File: src/rtl/alu_pkg.sv
// Shared types for the sequenced ALU: opcodes, FSM states, latency classes and completion kinds.
// Op 14 is only a legal (iterative) op when ALU_DIV_EN is defined.
package alu_pkg;

    localparam int ALU_W_DEFAULT = 8;

    typedef enum logic [3:0] {
        OP_ADD = 4'd0,
        OP_ADC = 4'd1,
        OP_SUB = 4'd2,
        OP_SBB = 4'd3,
        OP_AND = 4'd4,
        OP_OR  = 4'd5,
        OP_XOR = 4'd6,
        OP_CMP = 4'd7,
        OP_SHL = 4'd8,
        OP_SHR = 4'd9,
        OP_SAR = 4'd10,
        OP_ROL = 4'd11,
        OP_ROR = 4'd12,
        OP_MUL = 4'd13,
        OP_DIV = 4'd14,
        OP_ILL = 4'd15
    } alu_op_t;

    typedef enum logic [1:0] {IDLE, RUN, DONE} state_t;

    // Latency class: zero steps, count steps, or WIDTH steps.
    typedef enum logic [1:0] {LAT_ZERO, LAT_COUNT, LAT_WIDTH, LAT_ILLEGAL} lat_t;

    // What the DONE cycle publishes.
    typedef enum logic [1:0] {FIN_FLAGS, FIN_PASS, FIN_ILLEGAL, FIN_DIVERR} fin_t;

    function automatic lat_t op_lat(alu_op_t op);
        lat_t l;
        case (op)
            OP_ADD, OP_ADC, OP_SUB, OP_SBB,
            OP_AND, OP_OR, OP_XOR, OP_CMP:        l = LAT_ZERO;
            OP_SHL, OP_SHR, OP_SAR, OP_ROL, OP_ROR: l = LAT_COUNT;
            OP_MUL:                               l = LAT_WIDTH;
`ifdef ALU_DIV_EN
            OP_DIV:                               l = LAT_WIDTH;
`endif
            default:                              l = LAT_ILLEGAL;
        endcase
        return l;
    endfunction

endpackage

File: src/rtl/alu_seq_unit_addsub.sv
// Single-cycle arithmetic/logic core for ops 0-7: result plus carry (borrow) and signed overflow.
module alu_addsub_logic
    import alu_pkg::*;
#(
    parameter int WIDTH = ALU_W_DEFAULT
) (
    input  alu_op_t          op,
    input  logic [WIDTH-1:0] a,
    input  logic [WIDTH-1:0] b,
    input  logic             cin,
    output logic [WIDTH-1:0] result,
    output logic             carry,
    output logic             overflow
);

    logic [WIDTH:0] sum;
    logic [WIDTH:0] dif;
    logic           ci;
    logic           bi;

    always_comb begin
        ci       = (op == OP_ADC) & cin;
        bi       = (op == OP_SBB) & cin;
        sum      = {1'b0, a} + {1'b0, b} + {{WIDTH{1'b0}}, ci};
        dif      = {1'b0, a} - {1'b0, b} - {{WIDTH{1'b0}}, bi};
        result   = '0;
        carry    = 1'b0;
        overflow = 1'b0;
        case (op)
            OP_ADD, OP_ADC: begin
                result   = sum[WIDTH-1:0];
                carry    = sum[WIDTH];
                overflow = (a[WIDTH-1] == b[WIDTH-1]) && (sum[WIDTH-1] != a[WIDTH-1]);
            end
            // Bit WIDTH of the widened difference is the borrow.
            OP_SUB, OP_SBB, OP_CMP: begin
                result   = dif[WIDTH-1:0];
                carry    = dif[WIDTH];
                overflow = (a[WIDTH-1] != b[WIDTH-1]) && (dif[WIDTH-1] != a[WIDTH-1]);
            end
            OP_AND:  result = a & b;
            OP_OR:   result = a | b;
            OP_XOR:  result = a ^ b;
            default: result = '0;
        endcase
    end

endmodule

File: src/rtl/alu_seq_unit.sv
// Sequenced ALU feeding the flags register: one-cycle add/logic, iterative shift/rotate and multiply.
// Optional restoring divide on op 14 is enabled by defining ALU_DIV_EN.
module alu_seq_unit
    import alu_pkg::*;
#(
    parameter int WIDTH = ALU_W_DEFAULT,
    parameter int CNT_W = 5
) (
    input  logic             clk,
    input  logic             rst_n,
    input  logic             start,
    input  logic [3:0]       op,
    input  logic [WIDTH-1:0] a,
    input  logic [WIDTH-1:0] b,
    input  logic             cin,
    input  logic [CNT_W-1:0] count,
    output logic             busy,
    output logic             done,
    output logic [WIDTH-1:0] alu_result,
    output logic [WIDTH-1:0] alu_result_hi,
    output logic             carry_out,
    output logic             overflow_out,
    output logic             update_flags,
    output logic             illegal_op,
    output logic             div_error
);

    localparam int STEP_W = (CNT_W > $clog2(WIDTH + 1)) ? CNT_W : $clog2(WIDTH + 1);

    state_t            state, state_nx;
    alu_op_t           op_in, op_q;
    fin_t              fin_in, fin_q;
    logic [STEP_W-1:0] steps_in, step_q;
    logic              accept;

    logic [WIDTH-1:0]  lo_q, hi_q, opnd_q;
    logic              c_q, v_q, a_msb_q, one_q;
    logic [WIDTH-1:0]  lo_step, hi_step;
    logic              c_step, c_fin, v_fin;
    logic [WIDTH:0]    wide;

    logic [WIDTH-1:0]  as_res;
    logic              as_c, as_v;

    assign op_in  = alu_op_t'(op);
    assign accept = (state == IDLE) && start;

    alu_addsub_logic #(.WIDTH(WIDTH)) u_addsub (
        .op       (op_in),
        .a        (a),
        .b        (b),
        .cin      (cin),
        .result   (as_res),
        .carry    (as_c),
        .overflow (as_v)
    );

    always_comb begin
        steps_in = '0;
        fin_in   = FIN_FLAGS;
        case (op_lat(op_in))
            LAT_ZERO:  steps_in = '0;
            LAT_COUNT: begin
                steps_in = STEP_W'(count);
                if (count == '0) fin_in = FIN_PASS;
            end
            LAT_WIDTH: begin
                steps_in = STEP_W'(WIDTH);
`ifdef ALU_DIV_EN
                if (op_in == OP_DIV && b == '0) begin
                    steps_in = '0;
                    fin_in   = FIN_DIVERR;
                end
`endif
            end
            default:   fin_in = FIN_ILLEGAL;
        endcase
    end

    always_comb begin
        state_nx = state;
        case (state)
            IDLE:    if (start) state_nx = (steps_in == '0) ? DONE : RUN;
            RUN:     if (step_q == STEP_W'(1)) state_nx = DONE;
            DONE:    state_nx = IDLE;
            default: state_nx = IDLE;
        endcase
    end

    always_ff @(posedge clk or negedge rst_n) begin
        if (!rst_n) begin
            state  <= IDLE;
            step_q <= '0;
            op_q   <= OP_ADD;
            fin_q  <= FIN_FLAGS;
        end else begin
            state <= state_nx;
            if (accept) begin
                step_q <= steps_in;
                op_q   <= op_in;
                fin_q  <= fin_in;
            end else if (state == RUN) begin
                step_q <= step_q - STEP_W'(1);
            end
        end
    end

    // One iteration: shift/rotate one bit, one shift-add, or one restoring-divide step.
    always_comb begin
        lo_step = lo_q;
        hi_step = hi_q;
        c_step  = c_q;
        wide    = '0;
        case (op_q)
            OP_SHL: begin c_step = lo_q[WIDTH-1]; lo_step = {lo_q[WIDTH-2:0], 1'b0};          end
            OP_SHR: begin c_step = lo_q[0];       lo_step = {1'b0, lo_q[WIDTH-1:1]};          end
            OP_SAR: begin c_step = lo_q[0];       lo_step = {lo_q[WIDTH-1], lo_q[WIDTH-1:1]}; end
            OP_ROL: begin c_step = lo_q[WIDTH-1]; lo_step = {lo_q[WIDTH-2:0], lo_q[WIDTH-1]}; end
            OP_ROR: begin c_step = lo_q[0];       lo_step = {lo_q[0], lo_q[WIDTH-1:1]};       end
            OP_MUL: begin
                wide               = {1'b0, hi_q} + (lo_q[0] ? {1'b0, opnd_q} : '0);
                {hi_step, lo_step} = {wide, lo_q[WIDTH-1:1]};
            end
`ifdef ALU_DIV_EN
            OP_DIV: begin
                wide = {hi_q, lo_q[WIDTH-1]} - {1'b0, opnd_q};
                if (!wide[WIDTH]) begin
                    hi_step = wide[WIDTH-1:0];
                    lo_step = {lo_q[WIDTH-2:0], 1'b1};
                end else begin
                    hi_step = {hi_q[WIDTH-2:0], lo_q[WIDTH-1]};
                    lo_step = {lo_q[WIDTH-2:0], 1'b0};
                end
            end
`endif
            default: lo_step = lo_q;
        endcase
    end

    // Working registers carry no reset: they are always loaded on accept before use.
    always_ff @(posedge clk) begin
        if (accept) begin
            opnd_q  <= (op_in == OP_MUL) ? a : b;
            a_msb_q <= a[WIDTH-1];
            one_q   <= (count == CNT_W'(1));
            hi_q    <= '0;
            case (op_lat(op_in))
                LAT_ZERO: begin lo_q <= as_res; c_q <= as_c; v_q <= as_v; end
                default:  begin lo_q <= (op_in == OP_MUL) ? b : a; c_q <= 1'b0; v_q <= 1'b0; end
            endcase
        end else if (state == RUN) begin
            lo_q <= lo_step;
            hi_q <= hi_step;
            c_q  <= c_step;
        end
    end

    always_comb begin
        c_fin = c_q;
        v_fin = v_q;
        case (op_q)
            OP_SHL, OP_ROL: v_fin = one_q & (lo_q[WIDTH-1] ^ c_q);
            OP_SHR:         v_fin = one_q & a_msb_q;
            OP_SAR:         v_fin = 1'b0;
            OP_ROR:         v_fin = one_q & (lo_q[WIDTH-1] ^ lo_q[WIDTH-2]);
            OP_MUL:         begin c_fin = |hi_q; v_fin = |hi_q; end
            OP_DIV:         begin c_fin = 1'b0;  v_fin = 1'b0;  end
            default:        v_fin = v_q;
        endcase
    end

    always_ff @(posedge clk or negedge rst_n) begin
        if (!rst_n) begin
            busy          <= 1'b0;
            done          <= 1'b0;
            update_flags  <= 1'b0;
            illegal_op    <= 1'b0;
            alu_result    <= '0;
            alu_result_hi <= '0;
            carry_out     <= 1'b0;
            overflow_out  <= 1'b0;
        end else begin
            busy         <= (state == RUN);
            done         <= (state == DONE);
            update_flags <= 1'b0;
            illegal_op   <= 1'b0;
            if (state == DONE) begin
                case (fin_q)
                    FIN_FLAGS: begin
                        alu_result    <= lo_q;
                        alu_result_hi <= hi_q;
                        carry_out     <= c_fin;
                        overflow_out  <= v_fin;
                        update_flags  <= 1'b1;
                    end
                    FIN_PASS: begin
                        alu_result    <= lo_q;
                        alu_result_hi <= '0;
                    end
                    FIN_ILLEGAL: illegal_op <= 1'b1;
                    default:     illegal_op <= 1'b0;
                endcase
            end
        end
    end

`ifdef ALU_DIV_EN
    always_ff @(posedge clk or negedge rst_n) begin
        if (!rst_n) div_error <= 1'b0;
        else        div_error <= (state == DONE) && (fin_q == FIN_DIVERR);
    end
`else
    assign div_error = 1'b0;
`endif

endmodule

File: config.mk
export PLATFORM = ihp-sg13g2
export DESIGN_NAME = alu_seq_unit
export DESIGN_NICKNAME = d
export VERILOG_FILES = /design/src/rtl/alu_pkg.sv /design/src/rtl/alu_seq_unit_addsub.sv /design/src/rtl/alu_seq_unit.sv
export SDC_FILE = /design/constraint.sdc
export NUM_CORES = 1
export LEC_CHECK = 0
export BUFFER_PORTS_ARGS = -buffer_cell sg13g2_buf_2
export CAP_MARGIN = 25
export CORE_ASPECT_RATIO = 0.8
export CORE_UTILIZATION = 45
export DETAILED_ROUTE_END_ITERATION = 7
export PLACE_DENSITY = 0.72
export SYNTH_ARGS = -nofsm -noshare
export SYNTH_HDL_FRONTEND = slang
export SYNTH_SLANG_ARGS = --single-unit
File: constraint.sdc
create_clock -name clk -period 1.8 [get_ports clk]
set_input_delay 0.09 -clock clk [delete_from_list [all_inputs] [get_ports clk]]
set_output_delay 0.09 -clock clk [all_outputs]
set_load 0.01 [all_outputs]
File: ihp-sg13g2_excerpts/config.mk
# Excerpt of ihp-sg13g2/config.mk
# A value set with ?= is a default, which the design's own settings replace.
export DONT_USE_CELLS += \
sg13g2_lgcp_1 \
sg13g2_sighold \
sg13g2_slgcp_1 \
sg13g2_dfrbp_2
export IO_PLACER_V ?= Metal2
export IO_PLACER_H ?= Metal3
export CORE_MARGIN ?= 17.5
export PLACE_DENSITY ?= 0.65
export MIN_ROUTING_LAYER    ?= Metal2
export MAX_ROUTING_LAYER    ?= Metal5
File: ihp-sg13g2_excerpts/tech.lef
# Excerpt of ihp-sg13g2/lef/sg13g2_tech.lef
LAYER Metal1
  TYPE ROUTING ;
  DIRECTION HORIZONTAL ;
  PITCH 0.42 ;
  WIDTH 0.16 ;
END Metal1
LAYER Metal2
  TYPE ROUTING ;
  DIRECTION VERTICAL ;
  PITCH 0.48 ;
  WIDTH 0.20 ;
END Metal2
LAYER Metal3
  TYPE ROUTING ;
  DIRECTION HORIZONTAL ;
  PITCH 0.42 ;
  WIDTH 0.20 ;
END Metal3
LAYER Metal4
  TYPE ROUTING ;
  DIRECTION VERTICAL ;
  PITCH 0.48 ;
  WIDTH 0.20 ;
END Metal4
LAYER Metal5
  TYPE ROUTING ;
  DIRECTION HORIZONTAL ;
  PITCH 0.42 ;
  WIDTH 0.20 ;
END Metal5
# Excerpt of ihp-sg13g2/lef/sg13g2_stdcell.lef
SITE CoreSite
  CLASS CORE ;
  SIZE 0.48 BY 3.78 ;
END CoreSite
File: ihp-sg13g2_excerpts/setRC.tcl
# Excerpt of ihp-sg13g2/setRC.tcl
# kohm/um and pF/um, for estimates until the routed wires are extracted.
set_layer_rc -layer Metal2 -resistance 2.53519E-03 -capacitance 1.69121E-04
set_layer_rc -layer Metal3 -resistance 1.54329E-03 -capacitance 1.82832E-04
set_layer_rc -layer Metal4 -resistance 6.31424E-04 -capacitance 1.66454E-04
set_layer_rc -layer Metal5 -resistance 6.84051E-04 -capacitance 8.57431E-05
set_wire_rc -signal -resistance 2.07259E-03 -capacitance 1.73072E-04
set_wire_rc -clock -resistance 2.48603E-03 -capacitance 1.44812E-04
File: ihp-sg13g2_excerpts/cells.lib
/* Excerpt of the cell library that the flow read, with its values unchanged. Cells: for some kinds
   of gate, the type with the most instances after synthesis (run 1). Some cells of the worst setup
   path after synthesis (run 1) are included. Delay tables are given for some arcs of that path, cut
   to the rows and columns near its slews and loads. Where several tables fit an arc's edges, the
   slowest sets its delay; tables that set no delay on this path are left out. Everything else is
   left out. */
/* ihp-sg13g2/lib/sg13g2_stdcell_typ_1p20V_25C.lib */
library (sg13g2_stdcell_typ_1p20V_25C) {
  delay_model : table_lookup;
  capacitive_load_unit (1,pf);
  leakage_power_unit : "1pW";
  time_unit : "1ns";
  voltage_unit : "1V";
  input_threshold_pct_fall : 50;
  input_threshold_pct_rise : 50;
  nom_temperature : 25;
  nom_voltage : 1.2;
  output_threshold_pct_fall : 50;
  output_threshold_pct_rise : 50;
  slew_lower_threshold_pct_fall : 20;
  slew_lower_threshold_pct_rise : 20;
  slew_upper_threshold_pct_fall : 80;
  slew_upper_threshold_pct_rise : 80;
  operating_conditions (sg13g2_stdcell_typ_1p20V_25C) {
    process : 1;
    temperature : 25;
    voltage : 1.2;
  }
  lu_table_template (TIMING_DELAY_7x7ds1) {
    variable_1 : input_net_transition;
    variable_2 : total_output_net_capacitance;
  }
  cell (sg13g2_a221oi_1) {
    area : 14.5152;
    pin (Y) {
      direction : "output";
      function : "!((A1*A2)+(B1*B2)+C1)";
      timing () {
        related_pin : "B2";
        timing_sense : negative_unate;
        timing_type : combinational;
        when : "(A1 * !A2 * B1 * !C1)";
        cell_rise (TIMING_DELAY_7x7ds1) {
          index_1 ("0.0186, 0.0966, 0.174");
          index_2 ("0.001, 0.0234");
          values ( \
            "0.107336, 0.3069", \
            "0.136267, 0.33759", \
            "0.157489, 0.364341" \
          );
        }
      }
    }
    pin (A1) {
      direction : "input";
      capacitance : 0.00296655;
    }
    pin (A2) {
      direction : "input";
      capacitance : 0.00300247;
    }
    pin (B1) {
      direction : "input";
      capacitance : 0.00292453;
    }
    pin (B2) {
      direction : "input";
      capacitance : 0.00302059;
    }
    pin (C1) {
      direction : "input";
      capacitance : 0.0028559;
    }
  }
  cell (sg13g2_and4_1) {
    area : 14.5152;
    pin (X) {
      direction : "output";
      function : "(A*B*C*D)";
      timing () {
        related_pin : "D";
        timing_sense : positive_unate;
        timing_type : combinational;
        cell_rise (TIMING_DELAY_7x7ds1) {
          index_1 ("0.0186, 0.0966");
          index_2 ("0.001, 0.0234");
          values ( \
            "0.139669, 0.222515", \
            "0.167619, 0.250848" \
          );
        }
      }
    }
    pin (A) {
      direction : "input";
      capacitance : 0.00236977;
    }
    pin (B) {
      direction : "input";
      capacitance : 0.00249579;
    }
    pin (C) {
      direction : "input";
      capacitance : 0.00249119;
    }
    pin (D) {
      direction : "input";
      capacitance : 0.00249915;
    }
  }
  cell (sg13g2_buf_1) {
    area : 7.2576;
    cell_leakage_power : 110.317;
    pin (X) {
      direction : "output";
      function : "A";
    }
    pin (A) {
      direction : "input";
      capacitance : 0.00226339;
    }
  }
  cell (sg13g2_buf_8) {
    area : 23.5872;
    pin (X) {
      direction : "output";
      function : "A";
      timing () {
        related_pin : "A";
        timing_sense : positive_unate;
        timing_type : combinational;
        cell_fall (TIMING_DELAY_7x7ds1) {
          index_1 ("0.0186, 0.0966, 0.174");
          index_2 ("0.001, 0.1872");
          values ( \
            "0.0630408, 0.128584", \
            "0.100198, 0.166951", \
            "0.124937, 0.193854" \
          );
        }
      }
    }
    pin (A) {
      direction : "input";
      capacitance : 0.00856578;
    }
  }
  cell (sg13g2_dfrbpq_1) {
    area : 48.9888;
    cell_leakage_power : 510.516;
    pin (Q) {
      direction : "output";
      function : "IQ";
      timing () {
        related_pin : "CLK";
        timing_sense : non_unate;
        timing_type : rising_edge;
        cell_fall (TIMING_DELAY_7x7ds1) {
          index_1 ("0.0186, 0.0966");
          index_2 ("0.001, 0.0234, 0.039");
          values ( \
            "0.154285, 0.209118, 0.243731", \
            "0.191894, 0.246853, 0.281603" \
          );
        }
      }
    }
    pin (CLK) {
      direction : "input";
      capacitance : 0.00276968;
    }
    pin (D) {
      direction : "input";
      capacitance : 0.00141962;
    }
    pin (RESET_B) {
      direction : "input";
      capacitance : 0.00508666;
    }
    ff (IQ,IQN) {
      clear : "RESET_B'";
      clocked_on : "CLK";
      next_state : "D";
    }
  }
  cell (sg13g2_nand2_1) {
    area : 7.2576;
    cell_leakage_power : 81.2456;
    pin (Y) {
      direction : "output";
      function : "!(A*B)";
    }
    pin (A) {
      direction : "input";
      capacitance : 0.00288593;
    }
    pin (B) {
      direction : "input";
      capacitance : 0.00297812;
    }
  }
  cell (sg13g2_nand3_1) {
    area : 9.072;
    pin (Y) {
      direction : "output";
      function : "!(A*B*C)";
      timing () {
        related_pin : "C";
        timing_sense : negative_unate;
        timing_type : combinational;
        cell_fall (TIMING_DELAY_7x7ds1) {
          index_1 ("0.0966, 0.174");
          index_2 ("0.001, 0.0234");
          values ( \
            "0.0828929, 0.223763", \
            "0.099889, 0.250183" \
          );
        }
      }
    }
    pin (A) {
      direction : "input";
      capacitance : 0.00287977;
    }
    pin (B) {
      direction : "input";
      capacitance : 0.00300949;
    }
    pin (C) {
      direction : "input";
      capacitance : 0.00297917;
    }
  }
  cell (sg13g2_nor2_1) {
    area : 7.2576;
    cell_leakage_power : 82.9235;
    pin (Y) {
      direction : "output";
      function : "!(A+B)";
    }
    pin (A) {
      direction : "input";
      capacitance : 0.00304068;
    }
    pin (B) {
      direction : "input";
      capacitance : 0.00291906;
    }
  }
  cell (sg13g2_nor3_2) {
    area : 16.3296;
    pin (Y) {
      direction : "output";
      function : "!(A+B+C)";
      timing () {
        related_pin : "B";
        timing_sense : negative_unate;
        timing_type : combinational;
        cell_fall (TIMING_DELAY_7x7ds1) {
          index_1 ("0.0186, 0.0966");
          index_2 ("0.001, 0.0468");
          values ( \
            "0.0259962, 0.0790378", \
            "0.0530125, 0.125909" \
          );
        }
      }
    }
    pin (A) {
      direction : "input";
      capacitance : 0.00575969;
    }
    pin (B) {
      direction : "input";
      capacitance : 0.0057518;
    }
    pin (C) {
      direction : "input";
      capacitance : 0.00557185;
    }
  }
  cell (sg13g2_o21ai_1) {
    area : 9.072;
    cell_leakage_power : 126.64;
    pin (Y) {
      direction : "output";
      function : "!((A1+A2)*B1)";
      timing () {
        related_pin : "A2";
        timing_sense : negative_unate;
        timing_type : combinational;
        cell_rise (TIMING_DELAY_7x7ds1) {
          index_1 ("0.0186, 0.0966, 0.174");
          index_2 ("0.001, 0.0234, 0.039");
          values ( \
            "0.0584838, 0.216364, 0.323736", \
            "0.0878974, 0.251992, 0.359716", \
            "0.108542, 0.286795, 0.394957" \
          );
        }
      }
    }
    pin (A1) {
      direction : "input";
      capacitance : 0.00337155;
    }
    pin (A2) {
      direction : "input";
      capacitance : 0.0033406;
    }
    pin (B1) {
      direction : "input";
      capacitance : 0.00320963;
    }
  }
}
# Word-level counts from Yosys, hierarchy flattened
# Memory sizes are Yosys's and may differ from the RTL's.
# Cells that the tools add are included.
[op_classes]
add_sub_neg = 6
eq_ne = 30
muxes = 31
n_bitwise = 10
n_reduce_logical = 31
[op_table]
columns = ["op", "n"]
rows = [
  ["8-bit 2-to-1 mux", 6],
  ["8-bit one-hot mux with 6 select lines", 1],
  ["8-bit one-hot mux with 5 select lines", 1],
  ["4-bit equality test (second input constant)", 8],
  ["8-bit by 8-bit adder with 9-bit output", 2],
  ["4-bit by 3-bit equality test with 1-bit output (second input constant)", 4],
  ["8-bit one-hot mux with 2 select lines", 1],
  ["2-bit AND reduction", 7],
  ["5-bit by 1-bit equality test with 1-bit output (second input constant)", 2],
  ["5-bit logical NOT", 2],
  ["5-bit 2-to-1 mux", 2],
  ["5-bit one-hot mux with 2 select lines", 1],
  ["2-bit OR reduction", 5],
  ["9-bit by 1-bit adder with 9-bit output", 1],
  ["8-bit by 8-bit subtractor with 9-bit output", 1],
  ["9-bit by 1-bit subtractor with 9-bit output", 1],
  ["8-bit bitwise AND", 1],
  ["4-bit by 2-bit equality test with 1-bit output (second input constant)", 2],
  ["2-bit logical NOT", 4],
  ["1-bit 2-to-1 mux", 8],
  ["2-bit 2-to-1 mux", 4],
  ["8-bit OR", 1],
  ["1-bit one-hot mux with 2 select lines", 4],
  ["2-bit one-hot mux with 2 select lines", 2],
  ["other kinds (20)", 37],
]
[totals]
ff_bits = 63
rom_bits = 64
input_bits = 29
out_inout_bits = 23
wordCells = 130
memories = 2
[mem_list]
columns = ["memory", "depth", "width", "rd", "rd_ports_with_merged_regs", "write_ports", "line", "text"]
rows = [
  ["(no name shown)", 16, 2, 1, 0, 0, "alu_pkg.sv:36", "case (op)"],
  ["(no name shown)", 16, 2, 1, 0, 0, "alu_pkg.sv:36", ""],
]

# Depth between registers and ports, before layout
# Gate-level depths: netlist (run 1).
# An unclocked memory read counts as a cell.
[logic_depth]
ltp_word = 7
mapped_depth = 12
mapped_depth_nobuf = 9

# Cells and area by module
# From an unflattened synthesis (run 1), not the netlist that was laid out.
[unflattened]
hier_cells = 660
hier_area_um2 = 9147.7
[by_module_without_submodules]
columns = ["module", "instances", "cells_each", "area_per_inst_um2", "seq_area_each_um2"]
rows = [
  ["alu_seq_unit", 1, 449, 7135.9, 3086.3],
  ["alu_addsub_logic", 1, 211, 2011.8, 0.0],
]

# Least setup slack after synthesis (run 1)
# No wires, ideal clock.
[synth_timing]
path_kind = "register to register"
startpoint = "register hi_q[1]"
endpoint = "register hi_q[5]"
setup_time_ns = 0.121
arrival_ns = 1.446
required_time_ns = 1.679
path_slack_ns = 0.232
stages_incl_launch_ff = 13
n_path_buf = 3
synth_period_minus_slack_ns = 1.568
cell_sequence = "dfrbpq_1 -> buf_8 -> or2_1 -> a221oi_1 -> o21ai_1 -> a21o_1 -> buf_4 -> o21ai_1 -> nand3_1 -> buf_4 -> xor2_1 -> and4_1 -> nor3_2"
[synth_via]
elab_chain_len = 1
[synth_rtl]
columns = ["item", "line", "text"]
rows = [
  ["start, declared", "alu_seq_unit.sv:36", "logic [WIDTH-1:0] lo_q, hi_q, opnd_q;"],
  ["start signal, assigned", "alu_seq_unit.sv:153", "hi_q <= hi_step;"],
  ["8-bit by 8-bit adder with 9-bit output", "alu_seq_unit.sv:121", "wide = {1'b0, hi_q} + (lo_q[0] ? {1'b0, opnd_q} : '0);"],
]
# No other way between the ends.
# A chain may end at the register's enable or synchronous reset.

# Worst setup path in the final report (run 1)
[layout_timing]
startpoint = "register opnd_q[1]"
endpoint = "register hi_q[5]"
[layout_via]
elab_chain_len = 2
[layout_rtl]
columns = ["item", "line", "text"]
rows = [
  ["start, declared", "alu_seq_unit.sv:36", ""],
  ["start signal, assigned", "alu_seq_unit.sv:143", "opnd_q <= (op_in == OP_MUL) ? a : b;"],
  ["8-bit 2-to-1 mux", "alu_seq_unit.sv:121", ""],
  ["8-bit by 8-bit adder with 9-bit output", "alu_seq_unit.sv:121", ""],
]
# No other way between the ends.

# The excerpt's cells in the synthesized netlist (run 1)
[synth_cell_usage]
columns = ["cell", "n", "total_area_um2"]
rows = [
  ["o21ai_1", 102, 925.3],
  ["nand2_1", 70, 508.0],
  ["dfrbpq_1", 63, 3086.3],
  ["nor2_1", 57, 413.7],
  ["buf_1", 54, 391.9],
  ["a221oi_1", 22, 319.3],
  ["nand3_1", 17, 154.2],
  ["buf_8", 3, 70.8],
  ["nor3_2", 1, 16.3],
  ["and4_1", 1, 14.5],
  ["other types (25)", 297, 3192.9],
  ["all cells", 687, 9093.3],
]

# Worst setup path after synthesis (run 1), arc by arc
# No wires, ideal clock.
[synth_launch]
path_kind = "register to register"
launch_clock_arrival_ns = 0.0000
[synth_arcs]
columns = ["cell", "pins", "edge_in_out", "in_slew_ns", "load_cap_pF", "arc_delay_ns"]
rows = [
  ["dfrbpq_1", "CLK to Q", "rise to fall", 0.0000, 0.0084, 0.1635],
  ["buf_8", "A to X", "fall to fall", 0.0358, 0.0208, 0.0782],
  ["or2_1", "A to X", "fall to fall", 0.0240, 0.0083, 0.1157],
  ["a221oi_1", "B2 to Y", "fall to rise", 0.0438, 0.0065, 0.1656],
  ["o21ai_1", "A1 to Y", "rise to fall", 0.1505, 0.0086, 0.1229],
  ["a21o_1", "A2 to X", "fall to fall", 0.0825, 0.0036, 0.1335],
  ["buf_4", "A to X", "fall to fall", 0.0296, 0.0143, 0.0770],
  ["o21ai_1", "A2 to Y", "fall to rise", 0.0264, 0.0062, 0.0985],
  ["nand3_1", "C to Y", "rise to fall", 0.1014, 0.0036, 0.1000],
  ["buf_4", "A to X", "fall to fall", 0.0595, 0.0164, 0.0928],
  ["xor2_1", "B to X", "fall to rise", 0.0289, 0.0056, 0.0816],
  ["and4_1", "D to X", "rise to rise", 0.0804, 0.0058, 0.1794],
  ["nor3_2", "B to Y", "rise to fall", 0.0505, 0.0014, 0.0376],
]
[synth_capture]
arrival_ns = 1.4464
required_time_ns = 1.6788
path_slack_ns = 0.2324

==> reports/qor.csv, run 1 <==
metric,value,unit
status,finished with violations,
failing checks,max-fanout violations,
Final Cycle Share,0.965,
post-CTS sizing,0,
n_diodes,0,
Die Y,162,um
clk sinks,63,
CTS tree,built,
CP most frequent cell,o21ai_1,
Pint,0.00479,W
initial antenna violation count,0,
fin. max-slew vios,0,
Reg2Reg Setup Slack,0.06,ns
Tmin final,1.74,ns
post-route ant nets,0,
largest family of logic cells by synthesized area,simple AND/OR/NAND/NOR gates,
CP max FO,6,
sequential fraction of the synthesis area,0.339,
Non-Filler Instances,775,
Clock power frac,0.276,
core outline area,19800,um2
Die X,194,um
nets@finish,805,
CP required,1.98,ns
"slowest stage delay, CP",0.22,ns
PD cells,643,nW/um2
Compound-Gate Fraction of Synth Area,0.221,
Mapped Cells,687,
Fmax,576,MHz
"most common cell after layout, fill and taps aside",o21ai_1,
pins over their fanout limit,1,
hpwl dp,15600,um
crit-path cells,"or2_1, a221oi_1, o21ai_1, a21o_1, o21ai_1, nand3_1, xor2_1, and4_1, nor3_2",
sequential power share,0.442,
Sw Share,0.281,
DR iter-0 viols,452,
grt ovf,0,
Bufs and invs on worst path,0,
simple-gate portion of the synthesized area,0.256,
setup violators final,0,
via count,5201,
number of global-route vias before repair,4953,
clock skew,0.00781,ns
"commonest cells after routing, fill and taps aside","o21ai_1, nand2_1, dfrbpq_1",
Max transition margin,0.851,
WL/cell,25.6,um
max cap viols,0,
"Slowest-stage cell, CP",nand3_1,
largest net degree at the start of global routing,17,
Total GRT Usage,0.0862,
"Area growth, synth to finish",14.0,%
H-tree levels,4,
Tightest Pin Transition,0.373,ns
die area,31400,um2
fillcell total,1173,
Longest Clk Path Bufs,2,
multiplexer share of the synthesized area,0.0519,
port bufs,50,
final setup margin,0.0636,ns
dpl ws,0.118,ns
Post-Syn Area,9090,um2
Placed Cells,752,
Ports,52,
synthesized area per cell,13.2,um2
final wirelength,19800,um
share of layout cells above drive strength 1,0.0942,
worst hold path type,primary input to flop,
TritonCTS buffer count,17,
worst skew pair latency,0.29,ns
Net Sw Power,0.00187,W
Post-route DRC,0,
Rows,33,
leakage power,641,nW
Crit path arrival time,1.91,ns
VDD IR-drop max,20.3,mV
critical path startpoint category,flop,
Setup crit end kind,flop,
Final Wtd Congestion,0.516,
first-pass GRT wire length,31800,um
CTS root buffer,buf_8,
Well Taps,0,
post-DR vias/cell,6.71,
largest delay contributor family on the critical path,compound AO/OA/AOI/OAI gates,
number of synthesized register bits,63,
xor and xnor fraction of the mapped netlist area,0.0447,
1st-pass router iterations,5,
Worst-path clk slew,0.03,ns
Final Hold Fails,0,
synth warn,1,
initial core utilization,0.460,
crit path kind,flop to flop,
Unique masters post-synth,35,
Comb pwr share,0.282,
==> synth_stat cells <==
cell type    n  area (um2)
a21oi_1     49         445
xor2_1       6        87.1
nor2b_2      1        12.7
and3_1       3        38.1
nand3_1     17         154
buf_1       54         392
nand2_1     70         508
nor2_1      57         414
or4_1        2        29.0
inv_2        1        7.26
or3_1        1        12.7
inv_1       25         136
o21ai_1    102         925
buf_2        6        54.4
a21o_1      13         165
tiehi        1        7.26
nand2b_1    24         218
and2_1      16         145
a221oi_1    22         319
buf_4        8         116
a22oi_1     12         130
nor2b_1     27         245
a21oi_2      2        29.0
and4_1       1        14.5
buf_8        3        70.8
nand3b_1     8         102
nor3_2       1        16.3
dfrbpq_1    63        3090
nor4_1       7        76.2
or2_1       11        99.8
nand4_1      7        76.2
nor3_1      18         163
xnor2_1     22         319
mux2_1      26         472
tielo        1        7.26
==> area by class of cell <==
| type | count | area, um2 | area share |
|---|---|---|---|
| clock inverters | 1 | 5.44 | 0.000525 |
| tie cells | 29 | 210 | 0.0203 |
| inverters | 26 | 143 | 0.0138 |
| clock buffers | 17 | 749 | 0.0723 |
| repair buffers | 114 | 956 | 0.0922 |
| multi-input cells | 525 | 5220 | 0.503 |
| flip-flops and latches | 63 | 3090 | 0.298 |
==> stage by stage <==
| stage | utilization | instance area (um2) | power, W | hold WS (ns) | TNS [ns] |
|---|---|---|---|---|---|
| detailed placement | 0.483 | 9540 | 0.00481 | 0.274 | 0 |
| CTS | 0.524 | 10400 | 0.00668 | 0.0261 | 0 |
| finish | 0.525 | 10400 | 0.00666 | 0.0365 | 0 |
| global route | 0.525 | 10400 | 0.00703 | 0.0291 | -0.0515 |
| global placement | 0.483 | 9540 | 0.00473 | 0.270 | 0 |
| floorplan | - | 9290 | 0.00425 | 0.187 | 0 |
==> flip-flops by register name, summed over array words and instances (netlist names), 2 cells and up <==
name	cells
lo_q	8
alu_result_hi	8
op_q	4
step_q	5
alu_result	8
opnd_q	8
fin_q	2
hi_q	8
state	2
==> per-layer routing <==
| metal | part of all wire | wire (um) | track usage |
|---|---|---|---|
| Metal2 | 0.49 | 9790 | 0.216 |
| Metal3 | 0.43 | 8530 | 0.132 |
| Metal4 | 0.074 | 1460 | 0.00604 |
| Metal5 | 0.0018 | 35 | 0 |
==> power by group through the flow <==
stage	registers (W)	clock network, W	logic, W
floorplan	0.00281	0	0.00143
global placement	0.00294	0	0.00179
detailed placement	0.00296	0	0.00185
CTS	0.00295	0.00187	0.00187
global route	0.00301	0.00193	0.00210
finish	0.00295	0.00184	0.00188
==> logic make-up (layout without fill, tap and decap cells) <==
logic type / count (synthesis) / after routing
XOR/XNOR: 28 / 28
multiplexers: 26 / 26
other: 2 / 29
AO/OA/AOI/OAI: 200 / 200
buffers and inverters: 97 / 158
AND/OR/NAND/NOR: 271 / 271
flip-flops: 63 / 63
==> tightest hold or removal path: stages <==
cell,delay (ns)
buf_2,0.06
nor4_1,0.05
nand3_1,0.05
o21ai_1,0.04
==> final timing paths <==
kind / from / endpoint / depth (start not counted)
setup / recovery: opnd_q[1]$_DFFE_PP_ / hi_q[5]$_SDFFE_PP0P_ / 9
hold reg to reg: one_q$_DFFE_PP_ / one_q$_DFFE_PP_ / 2
min in group asynchronous: rst_n / busy$_DFF_PN0_ / 1
max in group asynchronous: rst_n / op_q[2]$_DFFE_PN0P_ / 3
setup reg to reg: opnd_q[1]$_DFFE_PP_ / hi_q[5]$_SDFFE_PP0P_ / 9
hold / removal: count[3] / one_q$_DFFE_PP_ / 4
==> repair_timing <==
action,in CTS,in global routing
setup buffers,0,1
setup endpoints to repair,0,2
hold buffers,4,0
hold endpoints to repair,4,0
Power figures use the tool's default switching activity.
==> inputs of run 2 (changes only) <==
CORE_ASPECT_RATIO = default   (was 0.8)
==> run 2 against run 1 <==
  * The run still ends with max-fanout violations unresolved
  * First-iteration DRC count down 34%
  * Wire length decreased by 4.5%
  * Clock skew is 0.017 ns higher
  * Fmax is 0.14% lower
  * Worst setup slack got worse by 0.0023 ns
  * Cell count grew 0.90%
  * Critical path depth is 1 higher
  * Largest cell class unchanged
==> reports/qor.csv, run 2 (synthesis gave the netlist of run 1 again) <==
metric,value,unit,change
status,finished with violations,,
failing checks,max-fanout violations,,
fin area,10400,um2,+0.58%
"most common cell after layout, fill and taps aside",o21ai_1,,
crit-path cells,"and2_1, a221oi_1, o21ai_1, a21o_1, o21ai_1, nand3_1, buf_4, xor2_1, and4_1, nor3_2",,
Final Wtd Congestion,0.514,,-0.45%
TritonCTS buffer count,17,,unchanged
dpl ws,0.0119,ns,-0.106 ns
Rows,37,,+12%
Reg area,3090,um2,unchanged
GRT Metal2 Usage,0.208,,-0.00731
CTS tree,built,,
Setup crit end kind,flop,,
pins over their fanout limit,1,,unchanged
port bufs,50,,unchanged
Bufs and invs on worst path,1,,+1
Final Cycle Share,0.966,,+0.00131
"Slowest-stage cell, CP",a221oi_1,,
Tightest Pin Transition,0.353,ns,-0.0206 ns
grt Metal3 use,0.130,,-0.00214
CP max FO,5,,-1
crit path kind,flop to flop,,
Reg2Reg Setup Slack,0.06,ns,about the same
final wirelength,18900,um,-4.5%
n_diodes,0,,unchanged
WL/cell,24.2,um,-5.3%
hpwl dp,15000,um,-4.2%
Worst-path clk slew,0.03,ns,about the same
largest delay contributor family on the critical path,compound AO/OA/AOI/OAI gates,,
CP most frequent cell,o21ai_1,,
critical path startpoint category,flop,,
core outline area,19800,um2,+0.23%
Placed Cells,756,,+0.53%
Multi-input gate area,5220,um2,unchanged
number of global-route vias before repair,4884,,-1.4%
nets@finish,812,,+0.87%
via count,5049,,-2.9%
"Area growth, synth to finish",14.7,%,
1st-pass router iterations,5,,unchanged
R2R Path Start,opnd_q[0]$_DFFE_PP_,,
Die Y,177,um,+9.3%
first-pass GRT wire length,30800,um,-3.4%
worst hold path type,primary input to async pin,,
worst setup path start,opnd_q[0]$_DFFE_PP_,,
"commonest cells after routing, fill and taps aside","o21ai_1, nand2_1, buf_1",,
worst setup path endpoint,hi_q[5]$_SDFFE_PP0P_,,
Ports,52,,unchanged
clk sinks,63,,unchanged
H-tree levels,4,,unchanged
worst skew pair latency,0.30,ns,about the same
Final Hold Fails,0,,unchanged
Max transition margin,0.859,,+0.00821
Tmin final,1.74,ns,+0.00235 ns
post-route ant nets,0,,unchanged
CP required,1.97,ns,about the same
Longest Clk Path Bufs,2,,unchanged
Metal4 Use GR,0.00361,,-0.00243
Total GRT Usage,0.0832,,-0.00298
initial antenna violation count,0,,unchanged
Fmax,575,MHz,-0.14%
CTS root buffer,buf_8,,
total power,0.00663,W,-0.52%
initial core utilization,0.459,,-0.00105
share of layout cells above drive strength 1,0.0959,,+0.00171
Well Taps,0,,unchanged
VDD IR-drop max,7.82,mV,-61%
Crit path arrival time,1.91,ns,about the same
clock skew,0.0251,ns,+0.0173 ns
Die X,177,um,-8.7%
largest net degree at the start of global routing,17,,unchanged
leakage power,631,nW,-1.5%
Setup TNS Final,0,ns,unchanged
Non-Filler Instances,782,,+0.90%
fillcell total,1205,,+2.7%
PD cells,636,nW/um2,-1.1%
Placed Area,9570,um2,+0.32%
Top Usage Layer GRT,Metal2,,
WP depth,10,,+1
DR iter-0 viols,299,,-34%
post-DR vias/cell,6.46,,-3.8%
max cap viols,0,,unchanged
"slowest stage delay, CP",0.23,ns,about the same
fin. max-slew vios,0,,unchanged
reg2reg path depth,10,,+1
die area,31400,um2,-0.20%
reg-to-reg endpoint,hi_q[5]$_SDFFE_PP0P_,,
final setup margin,0.0612,ns,-0.00235 ns
setup violators final,0,,unchanged
Post-route DRC,0,,unchanged
grt ovf,0,,unchanged
-- run 2: area by class of cell --
class	instances	share of cell area
Clock inverter	1	0.000522
Sequential cell	63	0.296
Clock buffer	17	0.0719
Inverter	26	0.0137
Tie cell	29	0.0202
Timing Repair Buffer	121	0.0974
Multi-Input combinational cell	525	0.500
-- run 2: report_power, final --
part	switching, W	total [W]	internal (W)
Combinational	0.00104	0.00189	0.000850
Sequential	0.000299	0.00293	0.00263
Clock	0.000485	0.00181	0.00133
Total	0.00182	0.00663	0.00481
-- run 2: per-layer routing --
layer / vias to the layer above / routed length, um
Metal1: 2568 / -
Metal5: - / 15
Metal2: 2290 / 9460
Metal4: 2 / 948
Metal3: 189 / 8510
-- run 2: how the worst min path moves through the flow --
stage | to | startpoint
6_report | update_flags$_DFF_PN0_ | rst_n
5_1_grt | update_flags$_DFF_PN0_ | rst_n
4_1_cts | v_q$_SDFFCE_PN0P_ | a[7]
3_5_place_dp | step_q[4]$_DFFE_PN0P_ | count[4]
3_3_place_gp | step_q[2]$_DFFE_PN0P_ | count[2]
2_1_floorplan | alu_result[0]$_DFFE_PN0P_ | rst_n
-- run 2: timing repair --
item	4_1_cts	5_1_grt
hold buffers	3	1
setup buffers	0	4
hold endpoints to repair	3	1
gates resized for setup	0	0
setup endpoints to repair	0	3
-- run 2: metrics by stage --
step,util,hold slack (ns)
after global routing,0.527,0.00811
after detailed placement,0.483,0.275
after global placement,0.483,0.273
final,0.527,0.0336
after CTS,0.524,0.0166
after floorplan,-,0.187
==> inputs of run 3 (changes only) <==
PLACE_DENSITY = 0.74   (was 0.72)
clock period = 1.5 ns   (was 1.8 ns; I/O delays follow)
==> run 3 against run 2 <==
  * The run ends with max-fanout violations, negative setup slack unresolved
  * Critical path depth increased by 1
  * Non-clock buffer count is 42 higher
  * Largest power group unchanged
  * Largest cell class unchanged
  * Power is 22% higher
  * First-iteration DRC count rose by 22%
  * Design area is 3.4% higher
  * Sequential power grew 19%
==> reports/qor.csv, run 3 (synthesis gave the netlist of run 1 again) <==
metric,value,unit,change
hpwl dp,15700,um,+4.9%
DR iter-0 viols,366,,+22%
Rows,37,,unchanged
clock skew,0.0104,ns,-0.0147 ns
Post-route DRC,0,,unchanged
Max transition margin,0.851,,-0.00785
fin. max-slew vios,0,,unchanged
fillcell total,1129,,-6.3%
worst hold slack,0.0355,ns,+0.00193 ns
Placed Area,9930,um2,+3.8%
pins over their fanout limit,1,,unchanged
port bufs,50,,unchanged
Worst-path clk slew,0.03,ns,about the same
share of layout cells above drive strength 1,0.109,,+0.0133
CP required,1.66,ns,-0.31 ns
Bufs and invs on worst path,2,,+1
die area,31400,um2,unchanged
CP max FO,5,,unchanged
Well Taps,0,,unchanged
Tmin final,1.53,ns,-0.212 ns
largest net degree at the start of global routing,17,,unchanged
Die X,177,um,unchanged
Crit path arrival time,1.69,ns,-0.22 ns
CP most frequent cell,o21ai_1,,
crit path kind,flop to flop,,
critical path startpoint category,flop,,
Final Cycle Share,1.02,,+0.0522
final setup margin,-0.0273,ns,-0.0885 ns
Metal2 Wirelength,9940,um,+5.1%
clk sinks,63,,unchanged
fin area,10800,um2,+3.4%
initial core utilization,0.459,,unchanged
"Area growth, synth to finish",18.6,%,
unrepaired setup endpoints after global routing,yes,,
TritonCTS buffer count,17,,unchanged
WL/cell,24.2,um,about the same
VDD IR-drop max,16.1,mV,+110%
Metal4 routed WL,1080,um,+14%
Total GRT Usage,0.0868,,+0.00354
final wirelength,19900,um,+5.3%
total power,0.00809,W,+22%
"most common cell after layout, fill and taps aside",o21ai_1,,
"slowest stage delay, CP",0.19,ns,-0.04 ns
PD cells,750,nW/um2,+18%
Final Wtd Congestion,0.522,,+1.6%
n_diodes,0,,unchanged
CTS root buffer,buf_8,,
initial antenna violation count,0,,unchanged
grt ovf,0,,unchanged
max cap viols,0,,unchanged
H-tree levels,4,,unchanged
CTS tree,built,,
Setup TNS Final,-0.0539,ns,-0.0539 ns
Longest Clk Path Bufs,2,,unchanged
via count,5219,,+3.4%
worst skew pair latency,0.30,ns,about the same
first-pass GRT wire length,31900,um,+3.8%
setup violators final,2,,+2
"commonest cells after routing, fill and taps aside","o21ai_1, buf_1, nand2_1",,
core outline area,19800,um2,unchanged
Die Y,177,um,unchanged
worst hold path type,primary input to async pin,,
post-DR vias/cell,6.33,,-1.9%
number of global-route vias before repair,5094,,+4.3%
Final Hold Fails,0,,unchanged
nets@finish,854,,+5.2%
Tightest Pin Transition,0.372,ns,+0.0197 ns
Ports,52,,unchanged
1st-pass router iterations,5,,unchanged
post-route ant nets,0,,unchanged
leakage power,627,nW,-0.60%
"Slowest-stage cell, CP",dfrbpq_2,,
failing checks,"max-fanout violations, negative setup slack",,
crit-path cells,"or2_1, a221oi_1, o21ai_1, a21o_1, o21ai_1, nand3_1, buf_4, buf_1, a21oi_2, or3_1, a21oi_1",,
status,finished with violations,,
routed wl Metal3,8890,um,+4.5%
Fmax,655,MHz,+14%
Setup crit end kind,flop,,
largest delay contributor family on the critical path,compound AO/OA/AOI/OAI gates,,
-- run 3: cell types whose count changed in the layout (fill, tap and decap cells not counted), sizes merged --
cell  change
buf      +42
-- run 3: layout make-up --
class | count | area (um2) | area share
Tie cell | 29 | 210 | 0.0195
Sequential cell | 63 | 3090 | 0.286
Clock buffer | 17 | 749 | 0.0695
Inverter | 26 | 143 | 0.0133
Multi-Input combinational cell | 525 | 5230 | 0.485
Timing Repair Buffer | 163 | 1360 | 0.126
Clock inverter | 1 | 5.44 | 0.000505
-- run 3: per-layer routing --
| layer | up-vias | part of all wire | global-route usage |
|---|---|---|---|
| Metal4 | 4 | 0.054 | 0.00202 |
| Metal5 | - | 0.0011 | 0 |
| Metal1 | 2663 | - | - |
| Metal2 | 2346 | 0.50 | 0.219 |
| Metal3 | 206 | 0.45 | 0.135 |
-- run 3: final timing paths --
| path | from | end | slack, ns | depth (start not counted) |
|---|---|---|---|---|
| min in group clk | count[3] | one_q$_DFFE_PP_ | 0.04 | 4 |
| max in group asynchronous | rst_n | done$_DFF_PN0_ | 1.04 | 3 |
| setup / recovery | hi_q[1]$_SDFFE_PP0P_ | hi_q[7]$_SDFFE_PP0P_ | -0.03 | 11 |
| setup reg to reg | hi_q[1]$_SDFFE_PP0P_ | hi_q[7]$_SDFFE_PP0P_ | -0.03 | 11 |
| hold reg to reg | fin_q[0]$_DFFE_PN0P_ | illegal_op$_DFF_PN0_ | 0.28 | 1 |
| hold / removal | rst_n | step_q[4]$_DFFE_PN0P_ | 0.04 | 1 |
-- run 3: where the power goes --
part | internal, W | switching, W
registers | 0.00315 | 0.000333
clock network | 0.00159 | 0.000597
logic | 0.00108 | 0.00133
total | 0.00582 | 0.00226
-- run 3: per-stage QoR --
| step | instances | setup slack, ns | utilization |
|---|---|---|---|
| 6_report | 824 | -0.0273 | 0.545 |
| 5_1_grt | 824 | -0.145 | 0.545 |
| 4_1_cts | 822 | 0.00109 | 0.543 |
| 3_5_place_dp | 800 | -0.0647 | 0.501 |
| 3_3_place_gp | 800 | 0.0183 | 0.501 |
| 2_1_floorplan | 714 | 0.00495 | - |
-- run 3: repair_timing --
action,in CTS,in global routing
setup endpoints to repair,1,6
endpoints found under the hold margin,4,0
setup buffers,0,2
gates resized for setup,0,5
gates cloned,0,0
pin swaps,1,5
hold buffers,4,0
